### src/rtl/rv_pkg.sv
// Shared constants and fetch-state encoding for the IF stage.
package rv_pkg;

  localparam int unsigned XLEN = 32;

  localparam logic [XLEN-1:0] RESET_PC  = 32'h0040_0000;
  localparam logic [XLEN-1:0] NOP_INSTR = 32'h0000_0013;

  typedef enum logic {
    FETCH = 1'b0,
    HOLD  = 1'b1
  } fetch_state_e;

endpackage

### src/rtl/fetch_hold_buf.sv
// One-entry word+PC buffer capturing a fetched word that arrived while decode was stalled.
module fetch_hold_buf
  import rv_pkg::*;
(
  input  logic            clock,
  input  logic            reset,
  input  logic            load,
  input  logic            clear,
  input  logic [XLEN-1:0] word_in,
  input  logic [XLEN-1:0] pc_in,
  output logic            valid,
  output logic [XLEN-1:0] word,
  output logic [XLEN-1:0] pc
);

  logic            valid_q;
  logic [XLEN-1:0] word_q;
  logic [XLEN-1:0] pc_q;

  // Clear wins over load so a redirect always drops a word captured in the same cycle.
  always_ff @(posedge clock) begin
    if (reset || clear) begin
      valid_q <= 1'b0;
      word_q  <= NOP_INSTR;
      pc_q    <= RESET_PC;
    end else if (load) begin
      valid_q <= 1'b1;
      word_q  <= word_in;
      pc_q    <= pc_in;
    end
  end

  assign valid = valid_q;
  assign word  = word_q;
  assign pc    = pc_q;

endmodule

### src/rtl/instruction_fetch.sv
// IF stage: owns the PC, fetches over a req/ready handshake and drives the IF/ID register,
// with stall hold, redirect and a one-cycle squash toward decode.
module instruction_fetch
  import rv_pkg::*;
(
  input  logic            clock,
  input  logic            reset,
  input  logic            stall,
  input  logic            redirect_valid,
  input  logic [XLEN-1:0] redirect_pc,
  output logic            imem_req,
  output logic [XLEN-1:0] imem_addr,
  input  logic            imem_ready,
  input  logic [XLEN-1:0] imem_rdata,
  output logic [XLEN-1:0] instr_out,
  output logic [XLEN-1:0] pipe_pc_out,
  output logic            instr_valid,
  output logic            squash_out
);

  fetch_state_e    state_q, state_d;
  logic [XLEN-1:0] pc_q, pc_d;
  logic [XLEN-1:0] instr_q, instr_d;
  logic [XLEN-1:0] pipe_pc_q, pipe_pc_d;
  logic            valid_q, valid_d;
  logic            squash_q, squash_d;

  logic            buf_load;
  logic            buf_clear;
  logic            buf_valid;
  logic [XLEN-1:0] buf_word;
  logic [XLEN-1:0] buf_pc;
  logic            accept;

  fetch_hold_buf u_hold_buf (
    .clock   (clock),
    .reset   (reset),
    .load    (buf_load),
    .clear   (buf_clear),
    .word_in (imem_rdata),
    .pc_in   (pc_q),
    .valid   (buf_valid),
    .word    (buf_word),
    .pc      (buf_pc)
  );

  assign imem_req  = ~reset & (state_q == FETCH);
  assign imem_addr = pc_q;
  assign accept    = imem_req & imem_ready;

  always_comb begin
    state_d   = state_q;
    pc_d      = pc_q;
    instr_d   = instr_q;
    pipe_pc_d = pipe_pc_q;
    valid_d   = valid_q;
    squash_d  = 1'b0;
    buf_load  = 1'b0;
    buf_clear = 1'b0;

    if (redirect_valid) begin
      // Redirect overrides stall and any word returned this cycle.
      state_d   = FETCH;
      pc_d      = {redirect_pc[XLEN-1:2], 2'b00};
      instr_d   = NOP_INSTR;
      valid_d   = 1'b0;
      squash_d  = 1'b1;
      buf_clear = 1'b1;
    end else begin
      unique case (state_q)
        FETCH: begin
          if (accept) begin
            pc_d = pc_q + 32'd4;
            if (stall) begin
              buf_load = 1'b1;
              state_d  = HOLD;
            end else begin
              instr_d   = imem_rdata;
              pipe_pc_d = pc_q;
              valid_d   = 1'b1;
            end
          end else if (!stall) begin
            instr_d = NOP_INSTR;
            valid_d = 1'b0;
          end
        end
        HOLD: begin
          if (!stall) begin
            instr_d   = buf_word;
            pipe_pc_d = buf_pc;
            valid_d   = buf_valid;
            buf_clear = 1'b1;
            state_d   = FETCH;
          end
        end
        default: state_d = FETCH;
      endcase
    end
  end

  always_ff @(posedge clock) begin
    if (reset) begin
      state_q   <= FETCH;
      pc_q      <= RESET_PC;
      instr_q   <= NOP_INSTR;
      pipe_pc_q <= RESET_PC;
      valid_q   <= 1'b0;
      squash_q  <= 1'b0;
    end else begin
      state_q   <= state_d;
      pc_q      <= pc_d;
      instr_q   <= instr_d;
      pipe_pc_q <= pipe_pc_d;
      valid_q   <= valid_d;
      squash_q  <= squash_d;
    end
  end

  assign instr_out   = instr_q;
  assign pipe_pc_out = pipe_pc_q;
  assign instr_valid = valid_q;
  assign squash_out  = squash_q;

endmodule

### config.mk
export PLATFORM = asap7
export DESIGN_NAME = instruction_fetch
export DESIGN_NICKNAME = d
export VERILOG_FILES = /design/src/rtl/rv_pkg.sv /design/src/rtl/fetch_hold_buf.sv /design/src/rtl/instruction_fetch.sv
export SDC_FILE = /design/constraint.sdc
export NUM_CORES = 1
export LEC_CHECK = 0
export BUFFER_PORTS_ARGS = -buffer_cell BUFx2_ASAP7_75t_R
export CORE_MARGIN = 1.5
export CORE_UTILIZATION = 35
export CORNER = WC
export DETAILED_ROUTE_END_ITERATION = 10
export GPL_TIMING_DRIVEN = 1
export PLACE_DENSITY = 0.53
export REMOVE_ABC_BUFFERS = 1
export SETUP_SLACK_MARGIN = 20.0
export SKIP_CTS_REPAIR_TIMING = 1
export SYNTH_ARGS = -nofsm -noshare
export SYNTH_HDL_FRONTEND = slang
export SYNTH_HIERARCHICAL = 1
export SYNTH_MINIMUM_KEEP_SIZE = 0
export SYNTH_SLANG_ARGS = --single-unit
### constraint.sdc
# times in ps, capacitances in fF
create_clock -name clock -period 1570 [get_ports clock]
set_clock_uncertainty 20 [all_clocks]
set_input_delay 314 -clock clock [delete_from_list [all_inputs] [get_ports clock]]
set_output_delay 314 -clock clock [all_outputs]
set_load 5 [all_outputs]
### asap7_excerpts/config.mk
# From asap7/config.mk (excerpt)
# The design's config.mk overrides what is set with ?=.
export DONT_USE_CELLS          = *x1p*_ASAP7* *xp*_ASAP7*
export DONT_USE_CELLS          += SDF* ICG*
export IO_PLACER_H             ?= M4
export IO_PLACER_V             ?= M5
export PLACE_DENSITY ?= 0.60
export MIN_ROUTING_LAYER       ?= M2
export MIN_CLK_ROUTING_LAYER   ?= M4
export MAX_ROUTING_LAYER       ?= M7
### asap7_excerpts/tech.lef
# From asap7/lef/asap7_tech_1x_201209.lef (excerpt)
LAYER M2
  TYPE ROUTING ;
  DIRECTION HORIZONTAL ;
  WIDTH 0.018 ;
  PITCH 0.045 0.036 ;
END M2
LAYER M3
  TYPE ROUTING ;
  DIRECTION VERTICAL ;
  PITCH 0.036 ;
  WIDTH 0.018 ;
END M3
LAYER M4
  TYPE ROUTING ;
  DIRECTION HORIZONTAL ;
  PITCH 0.048 ;
  WIDTH 0.024 ;
END M4
LAYER M5
  TYPE ROUTING ;
  DIRECTION VERTICAL ;
  PITCH 0.048 ;
  WIDTH 0.024 ;
END M5
LAYER M6
  TYPE ROUTING ;
  DIRECTION HORIZONTAL ;
  PITCH 0.064 ;
  WIDTH 0.032 ;
END M6
LAYER M7
  TYPE ROUTING ;
  DIRECTION VERTICAL ;
  PITCH 0.064 ;
  WIDTH 0.032 ;
  TYPE ROUTING ;
  DIRECTION VERTICAL ;
END M7
# From asap7/lef/asap7sc7p5t_28_R_1x_220121a.lef (excerpt)
SITE asap7sc7p5t
  CLASS CORE ;
  SIZE 0.054 BY 0.270 ;
END asap7sc7p5t
### asap7_excerpts/setRC.tcl
# From asap7/setRC.tcl (excerpt)
# Resistance in kohm and capacitance in fF, per um of wire. Final timing uses extracted values instead.
set_layer_rc -layer M2 -resistance 4.62311E-02 -capacitance 1.84542E-01
set_layer_rc -layer M3 -resistance 3.63251E-02 -capacitance 1.53955E-01
set_layer_rc -layer M4 -resistance 2.03083E-02 -capacitance 1.89434E-01
set_layer_rc -layer M5 -resistance 1.93005E-02 -capacitance 1.71593E-01
set_layer_rc -layer M6 -resistance 1.18619E-02 -capacitance 1.76146E-01
set_layer_rc -layer M7 -resistance 1.25311E-02 -capacitance 1.47030E-01
set_wire_rc -signal -resistance 3.23151E-02 -capacitance 1.73323E-01
set_wire_rc -clock -resistance 5.13971E-02 -capacitance 1.44549E-01
### asap7_excerpts/cells.lib
/* Parts of the Liberty data used for synthesis and timing (excerpt, values as in the source). It
   holds, for a selection of cell families, the type with the most total area after synthesis (run
   1). It also covers part of the worst setup path after layout (run 1). Delay tables are given for
   some arcs of that path. Further tables are examples, with their first few index points only.
   Units and nominal conditions, the same in each file, are given once. Everything else is left out.
   */
/* asap7/lib/NLDM/asap7sc7p5t_INVBUF_RVT_SS_nldm_220122.lib.gz */
library (asap7sc7p5t_INVBUF_RVT_SS_nldm_211120) {
  delay_model : table_lookup;
  capacitive_load_unit (1,ff);
  leakage_power_unit : "1pW";
  time_unit : "1ps";
  voltage_unit : "1V";
  nom_temperature : 100;
  nom_voltage : 0.63;
  operating_conditions (PVT_0P63V_100C) {
    process : 1;
    temperature : 100;
    voltage : 0.63;
  }
  lu_table_template (delay_template_7x7_x1) {
    variable_1 : input_net_transition;
    variable_2 : total_output_net_capacitance;
  }
  cell (BUFx3_ASAP7_75t_R) {
    area : 0.08748;
    pin (Y) {
      direction : output;
      function : "A";
      timing () {
        related_pin : "A";
        timing_sense : positive_unate;
        timing_type : combinational;
        cell_rise (delay_template_7x7_x1) {
          index_1 ("5, 10, 20, 40, 80, 160, 320");
          index_2 ("1.44, 2.88, 5.76, 11.52, 23.04, 46.08, 92.16");
          values ( \
            "21.6123, 25.3873, 32.0785, 44.7256, 69.5331, 118.873, 217.384", \
            "23.3848, 27.1437, 33.8478, 46.5008, 71.3093, 120.657, 219.173", \
            "27.1431, 30.8771, 37.5719, 50.2205, 75.0318, 124.384, 222.905", \
            "33.8486, 37.6256, 44.2903, 56.9299, 81.7746, 131.14, 229.669", \
            "43.5504, 47.4832, 54.324, 67.0602, 91.8163, 141.166, 239.709", \
            "57.0291, 61.3566, 68.4197, 81.1013, 105.991, 155.123, 253.688", \
            "75.1665, 80.082, 87.7301, 100.672, 125.284, 174.562, 273.628" \
          );
        }
      }
    }
    pin (A) {
      direction : input;
      capacitance : 0.587707;
    }
  }
  cell (INVx1_ASAP7_75t_R) {
    area : 0.04374;
    pin (Y) {
      direction : output;
      function : "!A";
      timing () {
        related_pin : "A";
        timing_sense : negative_unate;
        timing_type : combinational;
        cell_fall (delay_template_7x7_x1) {
          index_1 ("5, 10, 20, 40, 80, 160, 320");
          index_2 ("0.72, 1.44, 2.88, 5.76, 11.52, 23.04, 46.08");
          values ( \
            "8.10077, 11.6397, 18.61, 32.5206, 60.4052, 116.053, 227.272", \
            "10.0385, 13.475, 20.5114, 34.4091, 62.2385, 117.783, 229.035", \
            "13.3213, 17.2632, 24.2587, 38.2193, 66.037, 121.527, 232.688", \
            "17.9629, 23.5335, 31.9242, 45.8725, 73.6283, 129.002, 240.03", \
            "24.2246, 32.2549, 44.0278, 61.344, 89.3587, 144.255, 254.776", \
            "32.7812, 43.8698, 60.0924, 84.6722, 119.795, 176.055, 286.655", \
            "43.8774, 59.4999, 82.2933, 116.631, 166.354, 236.966, 349.355" \
          );
        }
      }
    }
    pin (A) {
      direction : input;
      capacitance : 0.578766;
    }
  }
}
/* asap7/lib/NLDM/asap7sc7p5t_OA_RVT_SS_nldm_211120.lib.gz */
library (asap7sc7p5t_OA_RVT_SS_nldm_211120) {
  power_lut_template (power_template_7x7_x1) {
    variable_1 : input_transition_time;
    variable_2 : total_output_net_capacitance;
  }
  cell (OA211x2_ASAP7_75t_R) {
    area : 0.11664;
    leakage_power () {
      value : 2244.72;
    }
    pin (Y) {
      direction : output;
      function : "(A1 * B * C) + (A2 * B * C)";
      internal_power () {
        related_pin : "C";
        when : "(!A1 * A2 * B)";
        rise_power (power_template_7x7_x1) {
          index_1 ("5, 10, 20");
          index_2 ("1.44, 2.88, 5.76");
          values ( \
            "0.144204, 0.147983, 0.153356", \
            "0.143526, 0.147316, 0.152739", \
            "0.142332, 0.146423, 0.15177" \
          );
        }
      }
    }
    pin (A1) {
      direction : input;
      capacitance : 0.452518;
    }
    pin (A2) {
      direction : input;
      capacitance : 0.481403;
    }
    pin (B) {
      direction : input;
      capacitance : 0.364942;
    }
    pin (C) {
      direction : input;
      capacitance : 0.375156;
    }
  }
}
/* asap7/lib/NLDM/asap7sc7p5t_SEQ_RVT_SS_nldm_220123.lib */
library (asap7sc7p5t_SEQ_RVT_SS_nldm_220123) {
  power_lut_template (passive_power_template_7x1) {
    variable_1 : input_transition_time;
  }
  cell (DFFHQNx1_ASAP7_75t_R) {
    area : 0.2916;
    leakage_power () {
      value : 3148.24;
    }
    pin (QN) {
      direction : output;
      function : "IQN";
    }
    pin (CLK) {
      direction : input;
      capacitance : 0.446638;
      internal_power () {
        when : "(!D * !QN)";
        fall_power (passive_power_template_7x1) {
          index_1 ("5, 10, 20");
          values ( \
            "0.451302, 0.449199, 0.445102" \
          );
        }
      }
    }
    pin (D) {
      direction : input;
      capacitance : 0.524726;
    }
    ff (IQN,IQNN) {
      clocked_on : "CLK";
      next_state : "!D";
    }
  }
}
/* asap7/lib/NLDM/asap7sc7p5t_SIMPLE_RVT_SS_nldm_211120.lib.gz */
library (asap7sc7p5t_SIMPLE_RVT_SS_nldm_211120) {
  lu_table_template (delay_template_7x7_x1) {
    variable_1 : input_net_transition;
    variable_2 : total_output_net_capacitance;
  }
  cell (AND2x2_ASAP7_75t_R) {
    area : 0.08748;
    pin (Y) {
      direction : output;
      function : "(A * B)";
      timing () {
        related_pin : "B";
        timing_sense : positive_unate;
        timing_type : combinational;
        cell_fall (delay_template_7x7_x1) {
          index_1 ("5, 10, 20, 40, 80, 160, 320");
          index_2 ("1.44, 2.88, 5.76, 11.52, 23.04, 46.08, 92.16");
          values ( \
            "28.4799, 33.1928, 41.1152, 55.6228, 83.7529, 139.663, 251.243", \
            "30.1334, 34.8366, 42.7967, 57.3146, 85.4659, 141.352, 252.937", \
            "33.7086, 38.4094, 46.3877, 60.9097, 89.1309, 145.002, 256.54", \
            "40.9098, 45.5245, 53.4123, 67.8477, 96.0312, 151.862, 263.44", \
            "52.0512, 57.0897, 65.2995, 79.9126, 107.983, 163.351, 274.894", \
            "67.3305, 72.7524, 81.4372, 96.4364, 124.595, 180.207, 290.629", \
            "87.5312, 93.6967, 103.125, 118.586, 147.11, 203.057, 314.595" \
          );
        }
      }
    }
    pin (A) {
      direction : input;
      capacitance : 0.447496;
    }
    pin (B) {
      direction : input;
      capacitance : 0.490388;
    }
  }
  cell (NAND2x1_ASAP7_75t_R) {
    area : 0.08748;
    leakage_power () {
      value : 1019.9;
    }
    pin (Y) {
      direction : output;
      function : "(!A) + (!B)";
    }
    pin (A) {
      direction : input;
      capacitance : 0.924899;
    }
    pin (B) {
      direction : input;
      capacitance : 0.924444;
    }
  }
}
Use of the excerpt's cells after synthesis (run 1)
- cells by type (cell type ; number ; total area (um2)):
    DFFHQNx1 ; 162 ; 47.239
    OA211x2 ; 124 ; 14.463
    NAND2x1 ; 99 ; 8.661
    INVx1 ; 167 ; 7.305
    AND2x2 ; 11 ; 0.962
    BUFx3 ; 7 ; 0.612
    other types (28) ; 390 ; 44.673
    all cells ; 960 ; 123.915

Slew, load and delay along the final worst setup path (run 1)
Extracted parasitics: loads include the wires, and delays are computed at the effective capacitance, not at the whole load.
- path type: input-to-output
- arrival at the input port: 314.0 ps
- arc by arc (cell type ; pins ; edge in and out ; wire delay to the input (ps) ; input transition (ps) ; load capacitance (fF) ; arc delay (ps)):
    BUFx3 ; A -> Y ; rise -> rise ; 0.1 ; 0.2 ; 25.94 ; 69.7
    INVx1 ; A -> Y ; rise -> fall ; 10.4 ; 141.5 ; 0.52 ; 27.9
    BUFx2 ; A -> Y ; fall -> fall ; 0.0 ; 32.2 ; 14.59 ; 68.7
    AND2x2 ; B -> Y ; fall -> fall ; 1.5 ; 86.8 ; 1.61 ; 53.8
    BUFx2 ; A -> Y ; fall -> fall ; 0.4 ; 20.3 ; 5.40 ; 44.3
- data arrival time: 591.4 ps
- required time: 1236.0 ps
- path slack: 644.6 ps

==> summary.txt, run 1 <==
Final layout
  • # nets final: 1,051
  • Synth-to-layout area growth: 4.02%
  • Most common cell after layout, fill and taps aside: BUFx2
  • Final design utilization: 36.8%
  • Fraction of layout cells with a size suffix above 1: about two fifths
  • Diode count: 0
  • Most frequent cells in the layout: BUFx2, INVx1, DFFHQNx1
  • Non-Filler Instances: 1,133

Worst setup path
  • WS Path Type: in -> out
  • Bufs and invs on worst path: 4
  • RR Startpoint: state_q$_SDFF_PP0_
  • Required @ worst endpoint: roughly 1200 ps
  • Setup crit start: reset
  • Crit path cell chain: BUFx3 -> INVx1 -> BUFx2 -> AND2x2 -> BUFx2
  • Delay-heaviest family, CP: buffers and inverters
  • Crit. End Element: primary output
  • Reg2Reg Depth: 5
  • Levels on crit path: 5
  • Worst EP arrival: roughly 590 ps
  • Most frequent CP cell: BUFx2
  • CP peak stage delay: between 60 and 70 ps
  • Critical path startpoint category: input port
  • Slowest-stage cell, CP: BUFx3
  • Max FO, Critical Path: 26

Floorplan
  • Vert. Die Dim: 21.8 µm
  • Rows: 69
  • Die area: 476 µm²
  • Starting density of the core: 35.4%
  • Core area: ~350 µm²
  • # IOs: ~170
  • Die Span X: 21.8 µm

CTS
  • Clock latency on the worst-skew pair: approximately 130 ps
  • TritonCTS Sinks: roughly 160
  • Cts bufs inserted: 17
  • Worst-case clock buffer depth: 2
  • CTS tree: built
  • Root buf cell: BUFx4
  • CTS H-Tree Depth: 4
  • Clk pin slew, worst setup/hold paths: 25 ps

Global route
  • Total gr overflow: 0
  • Vias in the first global route: roughly 7,500
  • GRT Overall Usage: 7.25%
  • Largest net degree at the start of global routing: about 70
  • First-pass GRT wire length: roughly 4.3 mm

STA
  • Crit share post-route: ~59%
  • Max Clk Rate: about 1100 MHz
  • Worst Hold Slack: approximately 65 ps
  • Fin crit period: between 900 and 1000 ps
  • RSZ-0062 raised after global routing: no
  • Setup_tns: 0 ps
  • Fin. max-slew vios: 0
  • Worst Setup Slack, final: ~640 ps
  • Final Setup Violations: 0
  • Worst slew pin tran: between 200 and 300 ps
  • Slew headroom: 17.8%
  • Final Hold Vio Count: 0

Power
  • Switching Fraction: 24.1%
  • Internal power: approximately 0.00017 W
  • Clock power share: a little over two fifths
  • Worst vdd ir: between 0.7 and 0.8 mV
  • Comb power frac: between 10% and 20%
  • Power per cell area: approximately 1800 nW/µm²
  • Leak pwr: 1620 nW
  • Reg power frac: ~45%
  • NetSw: roughly 0.000055 W

Hold path
  • Cell count of the worst hold path: 1
  • Hold WC Path Type: reg -> reg
  • Hold_sp: pipe_pc_out[29]$_SDFFE_PP0P_

Place
  • Post-DP HPWL: a little under 2 mm
  • Port Buffers: ~160
  • Setup WS pre-CTS: 567 ps
  • Post-Place Cells: about 1,100
  • GP Congestion: between 0.5 and 0.6

Flow run
  • Max-cap violation count: 0

Drt
  • Detailed Route WL: roughly 2.9 mm
  • M2 Wirelength: 1.25 mm
  • M3 wire len: 1.27 mm
  • # DRC: 0
  • Via count: slightly above 8,000
  • DR pass1 iterations: 4
  • Post-route ant nets: 0
  • DR vias/cell: around 7.1
  • DR iter-0 viols: about 240
  • M4 wire len: about 270 µm
  • DR WL/cell: 2.55 µm

Synth
  • Dominant synthesized flop cell: DFFHQNx1
  • Post-Syn Area per Cell: approximately 0.13 µm²
  • Distinct cells, synth: 34
  • Sequential-to-total area share from yosys stat: about two fifths
  • Post-Syn Area: about 120 µm²
  • #FFs+latches synth: ~160
  • Ys Warns: 33
  • Syn Inst Count: 960
  • Ys async rst share: 0%

Outcome
  • Status: complete, no violations
## cells in the mapped netlist, types with 15 or more instances
master | count | area, µm²
AO22x1 | 15 | 1.97
OA211x2 | 124 | 14.5
BUFx6f | 54 | 7.87
BUFx2 | 108 | 7.87
DFFHQNx1 | 162 | 47.2
OR3x1 | 20 | 1.75
AOI211x1 | 29 | 5.07
NAND2x1 | 99 | 8.66
AO21x1 | 17 | 1.49
INVx1 | 167 | 7.30
NOR2x1 | 16 | 1.40
AO221x1 | 33 | 4.81
OR2x2 | 15 | 1.31
## flip-flops by register name (all words and copies together), names as in the netlist
signal	flops
instr_out	32
instr_valid	1
pipe_pc_out	32
u_hold_buf/pc	32
u_hold_buf/word	32
imem_addr	30
u_hold_buf/valid	1
state_q	1
squash_out	1
## worst paths after layout
check | end | slack, ps
setup / recovery | imem_req | 645
hold reg to reg | pipe_pc_out[29]$_SDFFE_PP0P_ | 65
hold / removal | pipe_pc_out[29]$_SDFFE_PP0P_ | 65
setup reg to reg | u_hold_buf/pc[25]$_SDFFE_PP0P_ | 840
## logic make-up after synthesis
group           after synthesis  share of synthesized area, %
buf+inv                     345                          20.8
compound gates              247                          25.2
simple gates                191                          14.0
flops                       162                          38.1
xor+xnor                     14                          1.85
other cells                   1                        0.0353
## per-layer routing
metal / GRT usage, % / share of wire, % / up-vias
M5: 2.20 / 3.5 / 0
M2: 16.8 / 43 / 4366
M4: 3.33 / 9.4 / 96
M1: - / - / 3163
M6: 0 / 0 / 0
M3: 13.3 / 44 / 416
M7: 0 / 0 / -
## per-stage QoR
| stage | total power, W | cell area [µm²] |
|---|---|---|
| finish | 0.000230 | 129 |
| global route | 0.000236 | 129 |
| CTS | 0.000232 | 129 |
| detailed placement | 0.000134 | 123 |
| global placement | 0.000134 | 123 |
| floorplan | 0.000124 | 106 |
## layout make-up
cell class | instances | area (µm²)
Clock buffer | 29 | 5.95
Clock inverter | 3 | 0.219
Fill cell | 1781 | 221
Inverter | 168 | 7.45
Multi-Input combinational cell | 452 | 50.9
Sequential cell | 162 | 47.2
Tap cell | 138 | 4.02
Tie cell | 4 | 0.175
Timing Repair Buffer | 177 | 13.0
## power groups by stage
stage	registers, W	logic, W	clock network (W)
after floorplan	0.000106	0.0000179	0
after global placement	0.000107	0.0000276	0
after detailed placement	0.000107	0.0000277	0
after CTS	0.000103	0.0000277	0.000101
after global routing	0.000103	0.0000289	0.000104
final	0.000103	0.0000273	0.0000996
(Power assumes the default switching activity.)
==> inputs of run 2 (changes only) <==
Clock period 1570 ps to 953 ps, I/O delays scaled along.
==> run 2 against run 1 <==
Net effect:
- final cell count about the same
- critical path depth unchanged
- first-iteration DRC count shrank 19%
- critical endpoint unchanged
- largest power group unchanged
==> summary.txt, run 2 (synthesis results as in run 1) <==
Worst setup path
  • Crit. End Element: primary output
  • Max FO, Critical Path: 25 (-3.8%)
  • Required @ worst endpoint: 742 ps (-494 ps)
  • Worst EP arrival: 473 ps (-118 ps)
  • WS Path Type: in -> out
  • Critical path startpoint category: input port
  • RR Startpoint: state_q$_SDFF_PP0_
  • Setup crit start: reset

Power
  • Power consumption: 0.000380 W (+65%)
  • Leak pwr: 1630 nW (+0.52%)
  • Power per cell area: 2940 nW/µm² (+65%)
  • Worst vdd ir: 1.15 mV (+56%)

Final layout
  • # nets final: 1,052 (+0.095%)
  • Final design utilization: 36.9% (+0.075 points)
  • Synth-to-layout area growth: 4.24%
  • Diode count: 0 (unchanged)
  • Most frequent cells in the layout: BUFx2, INVx1, DFFHQNx1
  • Fraction of layout cells with a size suffix above 1: 39.4% (+0.061 points)
  • Design Area, Final: 129 µm² (+0.20%)
  • Most common cell after layout, fill and taps aside: BUFx2

Global route
  • Vias in the first global route: 7,204 (-3.4%)
  • Total gr overflow: 0 (unchanged)
  • First-pass GRT wire length: 4.25 mm (-1.1%)
  • Largest net degree at the start of global routing: 84 (+22%)
  • GRT Overall Usage: 7.18% (-0.072 points)

Place
  • GP Congestion: 0.537 (+0.64%)
  • Setup WS pre-CTS: 224 ps (-343 ps)
  • Port Buffers: 163 (unchanged)
  • Post-DP Area: 123 µm² (+0.13%)
  • Post-DP HPWL: 1.94 mm (+0.49%)

CTS
  • Cts bufs inserted: 17 (unchanged)
  • CTS tree: built
  • Clock latency on the worst-skew pair: 126 ps (about the same)
  • Clk pin slew, worst setup/hold paths: 24 ps (about the same)
  • TritonCTS Sinks: 162 (unchanged)
  • CTS H-Tree Depth: 4 (unchanged)
  • Root buf cell: BUFx4
  • Worst-case clock buffer depth: 2 (unchanged)

Drt
  • DR iter-0 viols: 195 (-19%)
  • M3 wire len: 1.25 mm (-1.3%)
  • DR pass1 iterations: 4 (unchanged)
  • M2 Wirelength: 1.26 mm (+1.4%)
  • Post-route ant nets: 0 (unchanged)
  • M4 wire len: 267 µm (-1.8%)
  • DR vias/cell: 7.13 (+0.40%)
  • Detailed Route WL: 2.87 mm (-0.62%)
  • DR WL/cell: 2.53 µm (-0.71%)
  • Via count: 8,080 (+0.49%)
  • # DRC: 0 (unchanged)

STA
  • Final Setup Violations: 0 (unchanged)
  • Slew headroom: 19.7% (+1.9 points)
  • Worst slew pin tran: 257 ps (-6.23 ps)
  • Crit share post-route: around 72%
  • RSZ-0062 raised after global routing: no
  • Fin crit period: slightly below 700 ps
  • Worst Setup Slack, final: 269 ps (-375 ps)
  • Fin. max-slew vios: 0 (unchanged)
  • Final Hold Vio Count: 0 (unchanged)
  • Worst Hold Slack: 64.9 ps (-0.0355 ps)
  • Max Clk Rate: about 1500 MHz

Outcome
  • Status: complete, no violations

Floorplan
  • Rows: 69 (unchanged)
  • Starting density of the core: 35.4% (unchanged)
  • Die area: 476 µm² (unchanged)
  • Core area: 350 µm² (unchanged)
  • Vert. Die Dim: 21.8 µm (unchanged)
  • # IOs: 168 (unchanged)
  • Die Span X: 21.8 µm (unchanged)

Hold path
  • Hold_sp: pipe_pc_out[18]$_SDFFE_PP0P_
  • Hold WC Path Type: reg -> reg

Flow run
  • Max-cap violation count: 0 (unchanged)
run 2: changes by cell type in the layout (fill, tap and decap cells not counted):
cell,before,now
BUFx6f,0,1
BUFx3,1,2
BUFx10,20,18
BUFx24,3,4
run 2: per-layer routing:
metal / GRT usage (%) / part of all wire (%) / vias up
M6: 0 / 0 / 0
M2: 16.9 / 44 / 4406
M5: 1.99 / 3.0 / 0
M1: - / - / 3165
M7: 0 / 0 / -
M4: 3.16 / 9.3 / 88
M3: 13.1 / 44 / 421
run 2: critical path, stage by stage:
cell and delay, ps:
BUFx3 68, INVx1 36, BUFx2 70, AND2x2 49, BUFx2 45
run 2: where the power goes:
group / switching [W] / internal (W)
registers: 0.00000448 / 0.000165
logic: 0.0000255 / 0.0000177
clock network: 0.0000612 / 0.000105
run 2: final timing paths:
kind	endpoint	slack, ps	depth (start not counted)
worst max-delay path	imem_req	269	5
worst min-delay path	pipe_pc_out[18]$_SDFFE_PP0P_	65	1
worst max register to register	pipe_pc_out[16]$_SDFFE_PP0P_	333	6
worst min register to register	pipe_pc_out[18]$_SDFFE_PP0P_	65	1
run 2: stage by stage:
step                std cells  setup TNS, ps
finish                   1134              0
global route             1134              0
CTS                      1134              0
detailed placement       1102              0
global placement         1102              0
floorplan                 786          -3190
run 2: layout make-up:
cell class / instances / area (µm²)
clock inverter: 3 / 0.219
tap: 138 / 4.02
tie: 4 / 0.175
inverter: 168 / 7.45
clock buffer: 29 / 6.05
fill: 1717 / 221
timing repair buffer: 178 / 13.1
sequential: 162 / 47.2
multi-input combinational: 452 / 50.9
==> inputs of run 3 (changes only) <==
Clock period 953 ps to 690 ps, I/O delays scaled along.
==> run 3 against run 2 <==
Net effect:
- first-iteration DRC count is 21% higher
- critical endpoint is now imem_addr[21]$_SDFFE_PP0P_
- sequential share of layout area shrank 0.095 points
- clock-buffer cell count down 4
- flip-flop and latch count did not move
- global-route usage about the same
- final cell count grew 0.35%
- utilization is 0.096 points higher
- register-to-register slack lost 200 ps
==> summary.txt, run 3 (synthesis results as in run 1) <==
CTS
  • CTS H-Tree Depth: 4 (unchanged)
  • Worst-case clock buffer depth: 2 (unchanged)
  • Clk pin slew, worst setup/hold paths: 27 ps (+3 ps)
  • TritonCTS Sinks: 162 (unchanged)
  • CTS tree: built
  • Clock latency on the worst-skew pair: 128 ps (+2 ps)
  • Root buf cell: BUFx4
  • Cts bufs inserted: 17 (unchanged)

Floorplan
  • Starting density of the core: 35.4% (unchanged)
  • Core area: 350 µm² (unchanged)
  • Vert. Die Dim: 21.8 µm (unchanged)
  • # IOs: 168 (unchanged)
  • Die Span X: 21.8 µm (unchanged)
  • Rows: 69 (unchanged)
  • Die area: 476 µm² (unchanged)

Power
  • Clock power share: 42.8% (-0.9 points)
  • Worst vdd ir: 2.01 mV (+75%)
  • Internal power: 0.000385 W (+34%)
  • Switching Fraction: 25.2% (+1.2 points)
  • Reg power frac: 45.4% (+0.7 points)
  • Power per cell area: 3990 nW/µm² (+35%)
  • NetSw: 0.000130 W (+43%)
  • Comb power frac: 11.8% (+0.2 points)
  • Leak pwr: 1640 nW (+0.74%)

STA
  • Worst Hold Slack: 19.9 ps (-45.0 ps)
  • Final Setup Violations: 0 (unchanged)
  • Worst slew pin tran: 238 ps (-19.1 ps)
  • Crit share post-route: 80.8%
  • Max Clk Rate: between 1500 and 2000 MHz
  • Fin crit period: roughly 560 ps
  • Final Hold Vio Count: 0 (unchanged)
  • Fin. max-slew vios: 0 (unchanged)
  • RSZ-0062 raised after global routing: no
  • Slew headroom: 25.7% (+6.0 points)
  • Setup_tns: 0 ps (unchanged)

Global route
  • Largest net degree at the start of global routing: 94 (+12%)
  • Vias in the first global route: 7,400 (+2.7%)
  • Total gr overflow: 0 (unchanged)
  • First-pass GRT wire length: 4.29 mm (+1.1%)
  • GRT Overall Usage: 7.20% (+0.025 points)

Drt
  • DR iter-0 viols: 236 (+21%)
  • DR WL/cell: 2.52 µm (-0.18%)
  • Via count: 8,090 (+0.12%)
  • # DRC: 0 (unchanged)
  • DR pass1 iterations: 4 (unchanged)
  • Post-route ant nets: 0 (unchanged)
  • DR vias/cell: 7.11 (-0.23%)
  • Detailed Route WL: 2.87 mm (+0.17%)

Final layout
  • Synth-to-layout area growth: 4.51%
  • Most frequent cells in the layout: BUFx2, INVx1, DFFHQNx1
  • Fillers: 1,789 (+4.2%)
  • Fraction of layout cells with a size suffix above 1: 39.6% (+0.24 points)
  • Design Area, Final: 130 µm² (+0.26%)
  • Storage cell area: 47.2 µm² (unchanged)
  • Final design utilization: 37.0% (+0.096 points)
  • # nets final: 1,056 (+0.38%)
  • Most common cell after layout, fill and taps aside: BUFx2
  • Multi-input gate area: 50.9 µm² (unchanged)
  • Diode count: 0 (unchanged)

Worst setup path
  • Slowest-stage cell, CP: OR4x1
  • WS Path Type: reg -> reg
  • Reg2Reg Depth: 5 (-1)
  • Crit path cell chain: OR5x1 -> OR4x1 -> OR4x2 -> XNOR2x2 -> AO32x1
  • CP peak stage delay: 116 ps (+46 ps)
  • Crit. End Element: register
  • Max FO, Critical Path: 11 (-56%)
  • Required @ worst endpoint: 774 ps (+32 ps)
  • Worst EP arrival: 642 ps (+169 ps)
  • Critical path startpoint category: register

Outcome
  • Status: complete, no violations

Hold path
  • Cell count of the worst hold path: 2 (+1)
  • Hold WC Path Type: in -> reg

Place
  • GP Congestion: 0.539 (+0.50%)
  • Post-DP Area: 124 µm² (+0.50%)
  • Port Buffers: 163 (unchanged)
  • Post-DP HPWL: 1.95 mm (+0.31%)

Flow run
  • Max-cap violation count: 0 (unchanged)
## run 3: cell types whose count changed in the layout (fill, tap and decap cells not counted), sizes merged
cell / delta
INV: +4
## run 3: metrics by stage
step           power (W)  setup WS, ps  instances
4_1_cts         0.000521           132       1138
3_3_place_gp    0.000304           133       1106
3_5_place_dp    0.000304           132       1106
6_report        0.000516           132       1138
2_1_floorplan   0.000280          -395        786
5_1_grt         0.000531           116       1138
## run 3: worst paths after layout
check	start	end	slack, ps
worst max-delay path	imem_addr[4]$_SDFFE_PP0P_	imem_addr[21]$_SDFFE_PP0P_	132
worst min register to register	pipe_pc_out[21]$_SDFFE_PP0P_	pipe_pc_out[21]$_SDFFE_PP0P_	65
worst max register to register	imem_addr[4]$_SDFFE_PP0P_	imem_addr[21]$_SDFFE_PP0P_	132
worst min-delay path	redirect_pc[11]	imem_addr[11]$_SDFFE_PP0P_	20
## run 3: power by group through the flow
| stage | clock network, W | logic (W) | registers, W |
|---|---|---|---|
| after floorplan | 0 | 0.0000397 | 0.000241 |
| after global placement | 0 | 0.0000619 | 0.000242 |
| after detailed placement | 0 | 0.0000619 | 0.000242 |
| after CTS | 0.000225 | 0.0000621 | 0.000234 |
| after global routing | 0.000232 | 0.0000648 | 0.000235 |
| final | 0.000221 | 0.0000611 | 0.000234 |
## run 3: cell type report
| cell class | instances | area share (%) |
|---|---|---|
| clock buffer | 25 | 4.13 |
| clock inverter | 7 | 0.495 |
| inverter | 168 | 5.75 |
| multi-input combinational | 452 | 39.3 |
| sequential | 162 | 36.5 |
| tap | 138 | 3.11 |
| tie | 4 | 0.135 |
| timing repair buffer | 182 | 10.6 |
## run 3: worst max-delay path, delay by kind of cell (launching register included)
| kind | cells | cell delay (ps) |
|---|---|---|
| AO/OA/AOI/OAI | 1 | 34 |
| XOR/XNOR | 1 | 48 |
| flip-flops | 1 | 113 |
| AND/OR/NAND/NOR | 3 | 317 |
## run 3: routing by layer
layer	wire (µm)	track usage, %	vias to the layer above
M1	-	-	3172
M2	1280	17.2	4428
M3	1270	13.2	395
M4	237	2.95	95
M5	86	1.94	0
M6	0	0	0
M7	0	0	-
